--- src/rtl/fetch_pc_generator.sv ---
`default_nettype none
// ============================================================================
// fetch_pc_generator : IF-stage program counter with miss freeze and queued
//                      branch redirect, plus a saturating miss-cycle counter.
// Revision 1.0
// ============================================================================
module fetch_pc_generator #(
    parameter int                ADDR_W      = 32,
    parameter logic [ADDR_W-1:0] RESET_PC    = '0,
    parameter int                INSTR_BYTES = 4,
    parameter int                CNT_W       = 16
) (
    input  logic              clk,
    input  logic              rst,
    input  logic              hit,
    input  logic              stall,
    input  logic              PCSrc,
    input  logic [ADDR_W-1:0] address_branch,
    output logic [ADDR_W-1:0] instruction_address,
    output logic [ADDR_W-1:0] address_out,
    output logic              fetch_valid,
    output logic              redirect_pending,
    output logic [CNT_W-1:0]  miss_cycles
);

    localparam logic [ADDR_W-1:0] C_INC        = ADDR_W'(INSTR_BYTES);
    localparam logic [ADDR_W-1:0] C_ALIGN_MASK = ~ADDR_W'(INSTR_BYTES - 1);

    typedef enum logic [0:0] {
        RUN  = 1'b0,
        MISS = 1'b1
    } state_t;

    state_t             state_q, state_d;
    logic [ADDR_W-1:0]  pc_q, pc_d;
    logic [ADDR_W-1:0]  pend_target_q, pend_target_d;
    logic               pend_valid_q, pend_valid_d;
    logic [CNT_W-1:0]   miss_cycles_q;
    logic               fetch_valid_d;
    logic [ADDR_W-1:0]  target;
    logic [ADDR_W-1:0]  pc_inc;

    assign target = address_branch & C_ALIGN_MASK;
    assign pc_inc = pc_q + C_INC;

    always_comb begin
        state_d       = state_q;
        pc_d          = pc_q;
        pend_target_d = pend_target_q;
        pend_valid_d  = pend_valid_q;
        fetch_valid_d = 1'b0;
        case (state_q)
            RUN: begin
                if (PCSrc) begin
                    pc_d = target;
                end else if (!hit) begin
                    state_d = MISS;
                end else if (!stall) begin
                    fetch_valid_d = 1'b1;
                    pc_d          = pc_inc;
                end
            end
            MISS: begin
                if (hit) begin
                    state_d      = RUN;
                    pend_valid_d = 1'b0;
                    // A redirect arriving on the refill-complete cycle supersedes the queued one.
                    if (PCSrc) begin
                        pc_d = target;
                    end else if (pend_valid_q) begin
                        pc_d = pend_target_q;
                    end else if (!stall) begin
                        fetch_valid_d = 1'b1;
                        pc_d          = pc_inc;
                    end
                end else if (PCSrc) begin
                    pend_target_d = target;
                    pend_valid_d  = 1'b1;
                end
            end
            default: state_d = RUN;
        endcase
    end

    always_ff @(posedge clk or posedge rst) begin
        if (rst) begin
            state_q       <= RUN;
            pc_q          <= RESET_PC;
            pend_target_q <= '0;
            pend_valid_q  <= 1'b0;
        end else begin
            state_q       <= state_d;
            pc_q          <= pc_d;
            pend_target_q <= pend_target_d;
            pend_valid_q  <= pend_valid_d;
        end
    end

    always_ff @(posedge clk or posedge rst) begin
        if (rst) begin
            miss_cycles_q <= '0;
        end else if (state_q == MISS && miss_cycles_q != '1) begin
            miss_cycles_q <= miss_cycles_q + 1'b1;
        end
    end

    assign instruction_address = pc_q;
    assign address_out         = pc_inc;
    assign fetch_valid         = fetch_valid_d & ~rst;
    assign redirect_pending    = pend_valid_q;
    assign miss_cycles         = miss_cycles_q;

endmodule
`default_nettype wire

--- config.mk ---
export PLATFORM = ihp-sg13g2
export DESIGN_NAME = fetch_pc_generator
export DESIGN_NICKNAME = d
export VERILOG_FILES = /design/src/rtl/fetch_pc_generator.sv
export SDC_FILE = /design/constraint.sdc
export NUM_CORES = 1
export LEC_CHECK = 0
export BUFFER_PORTS_ARGS = -buffer_cell sg13g2_buf_2
export CORE_MARGIN = 20
export CORE_UTILIZATION = 30
export CTS_BUF_LIST = sg13g2_buf_2
export DETAILED_ROUTE_END_ITERATION = 6
export PLACE_DENSITY_LB_ADDON = 0.3
export SYNTH_ARGS = -nofsm -noshare
export SYNTH_HDL_FRONTEND = slang
export SYNTH_SLANG_ARGS = --single-unit
export TNS_END_PERCENT = 10
--- constraint.sdc ---
create_clock -name clk -period 3.9 [get_ports clk]
set_input_delay 0.78 -clock clk [delete_from_list [all_inputs] [get_ports clk]]
set_output_delay 0.78 -clock clk [all_outputs]
set_load 0.01 [all_outputs]
==> impl_results.md <==
* Most common cell in the netlist: dfrbpq_1
* Failing checks: max-fanout violations
* DR WL Metal3 at between 10000 and 15000 um
* Hold Crit Class: reg -> reg
* Endpoints failing hold at 0
* Metal2 WL at around 11000 um
* CTS tree: built
* Longest Clk Path Bufs at 2
* Post-synthesis xor/xnor area fraction at 0.0748
* Total GRT Usage at 0.0657
* Yosys reg bits at 78
* Final WS setup at 0.868 ns
* IO Pins at 119
* Final Max Slew Viols at 0
* PostCTS Resize Cnt at 0
* Routed vias at ~4300
* Die width at around 210 um
* Drt total wl at between 20000 and 25000 um
* Worst skew pair latency at 0.34 ns
* Simple-gate share of the synthesized area at 0.221
* Synth cell types at 31
* Clk root buf: buf_2
* Tap Count at 0
* Static Leakage at 1.14 uW
* Max capacitance violation total at 0
* Drt pass-1 iters at 4
* Post-layout minimum cycle time at 3.03 ns
* Crit. End Element: primary output
* # rows at 43
* Maximum VDD drop at around 1.5 mV
* DPL Wire Length at around 17000 um
* Initial antenna violation count at 0
* RSZ-0062 raised after global routing: false
* Share of cells above drive strength 1 at 0.198
* Clk pin slew, worst setup/hold paths at ~0.07 ns
* Metal4 WL post-DR at between 200 and 300 um
* Post-synth top flop: dfrbpq_1
* CP Launch Type: flip-flop
* Setup Viol. Count Final at 0
* Compound-Gate Fraction of Synth Area at 0.114
* Gp weighted congestion at roughly 0.54
* Starting Density at 0.312
* CP peak stage delay at 0.45 ns
* Remaining DRCs at 0
* DR iter-0 viols at slightly above 200
* Place WS at ~1.2 ns
* Mux cell area share after synthesis at 0.0722
* Core Region at 27400 um^2
* Mean area per synthesized cell at approximately 16 um^2
* Vias in the first global route at 4554
* First-pass GRT wire length at around 32000 um
* Sink Count at 78
* Critical Path AT at 2.25 ns
* Setup CP Type: reg -> out
* Hold WS at 0.304 ns
* Fin crit share at 0.777
* Fin nets at around 700
* Die height at ~210 um
* Post-CTS Setup Inserts at 0
* Synth area leaders: dfrbpq_1, mux2_1, xnor2_1, nand2_1, nand3_1
* Register area share after synthesis at 0.447
* Global route overflow at 0
* IO Port Bufs at about 110
* Antenna Nets Post-Route at 0
* Yosys synthesis warning count at 1
* Worst path bufs/invs at 3
* CP top delay family: simple AND/OR/NAND/NOR gates
* H-tree levels at 4
* Die area at between 40000 and 50000 um^2
* Via/cell ratio at between 6 and 7
* Max-slew headroom at 0.756
* Dominant cell type by area after synthesis: dfrbpq_1
* Antenna cells at 0
* CP cell instances: nand4_1 -> buf_1 -> or3_1 -> nor3_1 -> buf_1 -> nand4_1 -> xnor2_1 -> buf_2
* CP Max Fanout at 7
* Total negative setup slack at 0 ns
* Routed len/inst at about 32 um
* Cts bufs inserted at 17
* CP max stage cell: nor3_1
* Synth top area share at 0.447
* Post-Syn Area at approximately 8500 um^2
* Post-synthesis instance total at around 530
* Critical Path RT at between 3 and 4 ns
* Outcome: complete, but fails checks
* Largest net degree at the start of global routing at 17
* Max-fanout violation count at 1
* Largest family of logic cells by synthesized area: simple AND/OR/NAND/NOR gates
* # hold bufs at CTS at 0
* Least-Margin Pin Slew at between 0.6 and 0.7 ns
* Clock Skews at between 0.007 and 0.008 ns
* Post-synth top cells: dfrbpq_1, nand2_1, mux2_1, nand3_1, xnor2_1
* Area grow syn2layout at 12.7%
* PD cells at about 210 nW/um^2
* Fmax at roughly 330 MHz
-- per-stage QoR --
step                std cells  power, uW  area, um^2   util
global placement          643       1760        9460  0.345
global route              662       2100        9630  0.351
detailed placement        643       1770        9460  0.345
CTS                       662       2030        9630  0.351
finish                    662       2010        9630  0.351
floorplan                 537       1590        8570      -
-- placed cells by master, fill, tap and decap left out, drive strengths merged --
| cell | count |
|---|---|
| buf | 177 |
| dfrbpq | 78 |
| nand2 | 54 |
| xnor2 | 34 |
| nand3 | 34 |
| mux2 | 34 |
| o21ai | 33 |
| nor2 | 26 |
| inv | 25 |
| nor3 | 21 |
| nand4 | 19 |
| a22oi | 18 |
| a221oi | 17 |
| a21oi | 16 |
| and2 | 14 |
| nor4 | 12 |
| xor2 | 10 |
| nor2b | 8 |
| a21o | 7 |
| nand2b | 4 |
| and4 | 4 |
| or3 | 4 |
| nand3b | 4 |
| tielo | 4 |
| and3 | 3 |
| or2 | 1 |
| or4 | 1 |
-- final cells by class --
cell class / count / area [um^2]
clock buffer: 17 / 154
timing repair buffer: 160 / 1360
multi-input combinational: 378 / 4120
clock inverter: 2 / 10.9
tie: 4 / 29.0
fill: 1825 / 17800
inverter: 23 / 125
sequential: 78 / 3820
-- cells by family after synthesis --
family | after synthesis
xor gates and xnor gates | 44
buffers and inverters | 77
muxes | 34
other | 1
AOI/OAI and AO/OA | 91
DFF | 78
and+or+nand+nor | 209
-- where the power goes --
part / switching (uW) / internal (uW)
Sequential: 96.4 / 1250
Combinational: 207 / 190
Clock: 179 / 86.5
Total: 482 / 1530
-- metal layers --
layer   GRT usage  part of all wire
Metal5          0            0.0020
Metal3      0.117              0.49
Metal2      0.149              0.50
Metal4   0.000411             0.012
-- path summary, 6_finish.rpt --
kind                                               startpoint                                   to  slack (ns)  depth (start not counted)
max                        instruction_address[3]$_DFFE_PP0P_                      address_out[26]        0.87                          8
min                               miss_cycles[10]$_DFFE_PP0P_          miss_cycles[10]$_DFFE_PP0P_        0.30                          1
max reg2reg                                 state_q$_DFF_PP0_  instruction_address[29]$_DFFE_PP0P_        2.10                         10
min reg2reg                       miss_cycles[10]$_DFFE_PP0P_          miss_cycles[10]$_DFFE_PP0P_        0.30                          1
max in group asynchronous                                 rst        pend_target_q[15]$_DFFE_PP0P_        2.36                          5
min in group asynchronous                                 rst  instruction_address[30]$_DFFE_PP0P_        0.80                          2
-- flip-flops by register name, indices dropped and copies added (netlist names) --
register / count
state_q: 1
pend_target_q: 30
miss_cycles: 16
instruction_address: 30
redirect_pending: 1
Note: power is estimated with default switching activity, not from simulation.
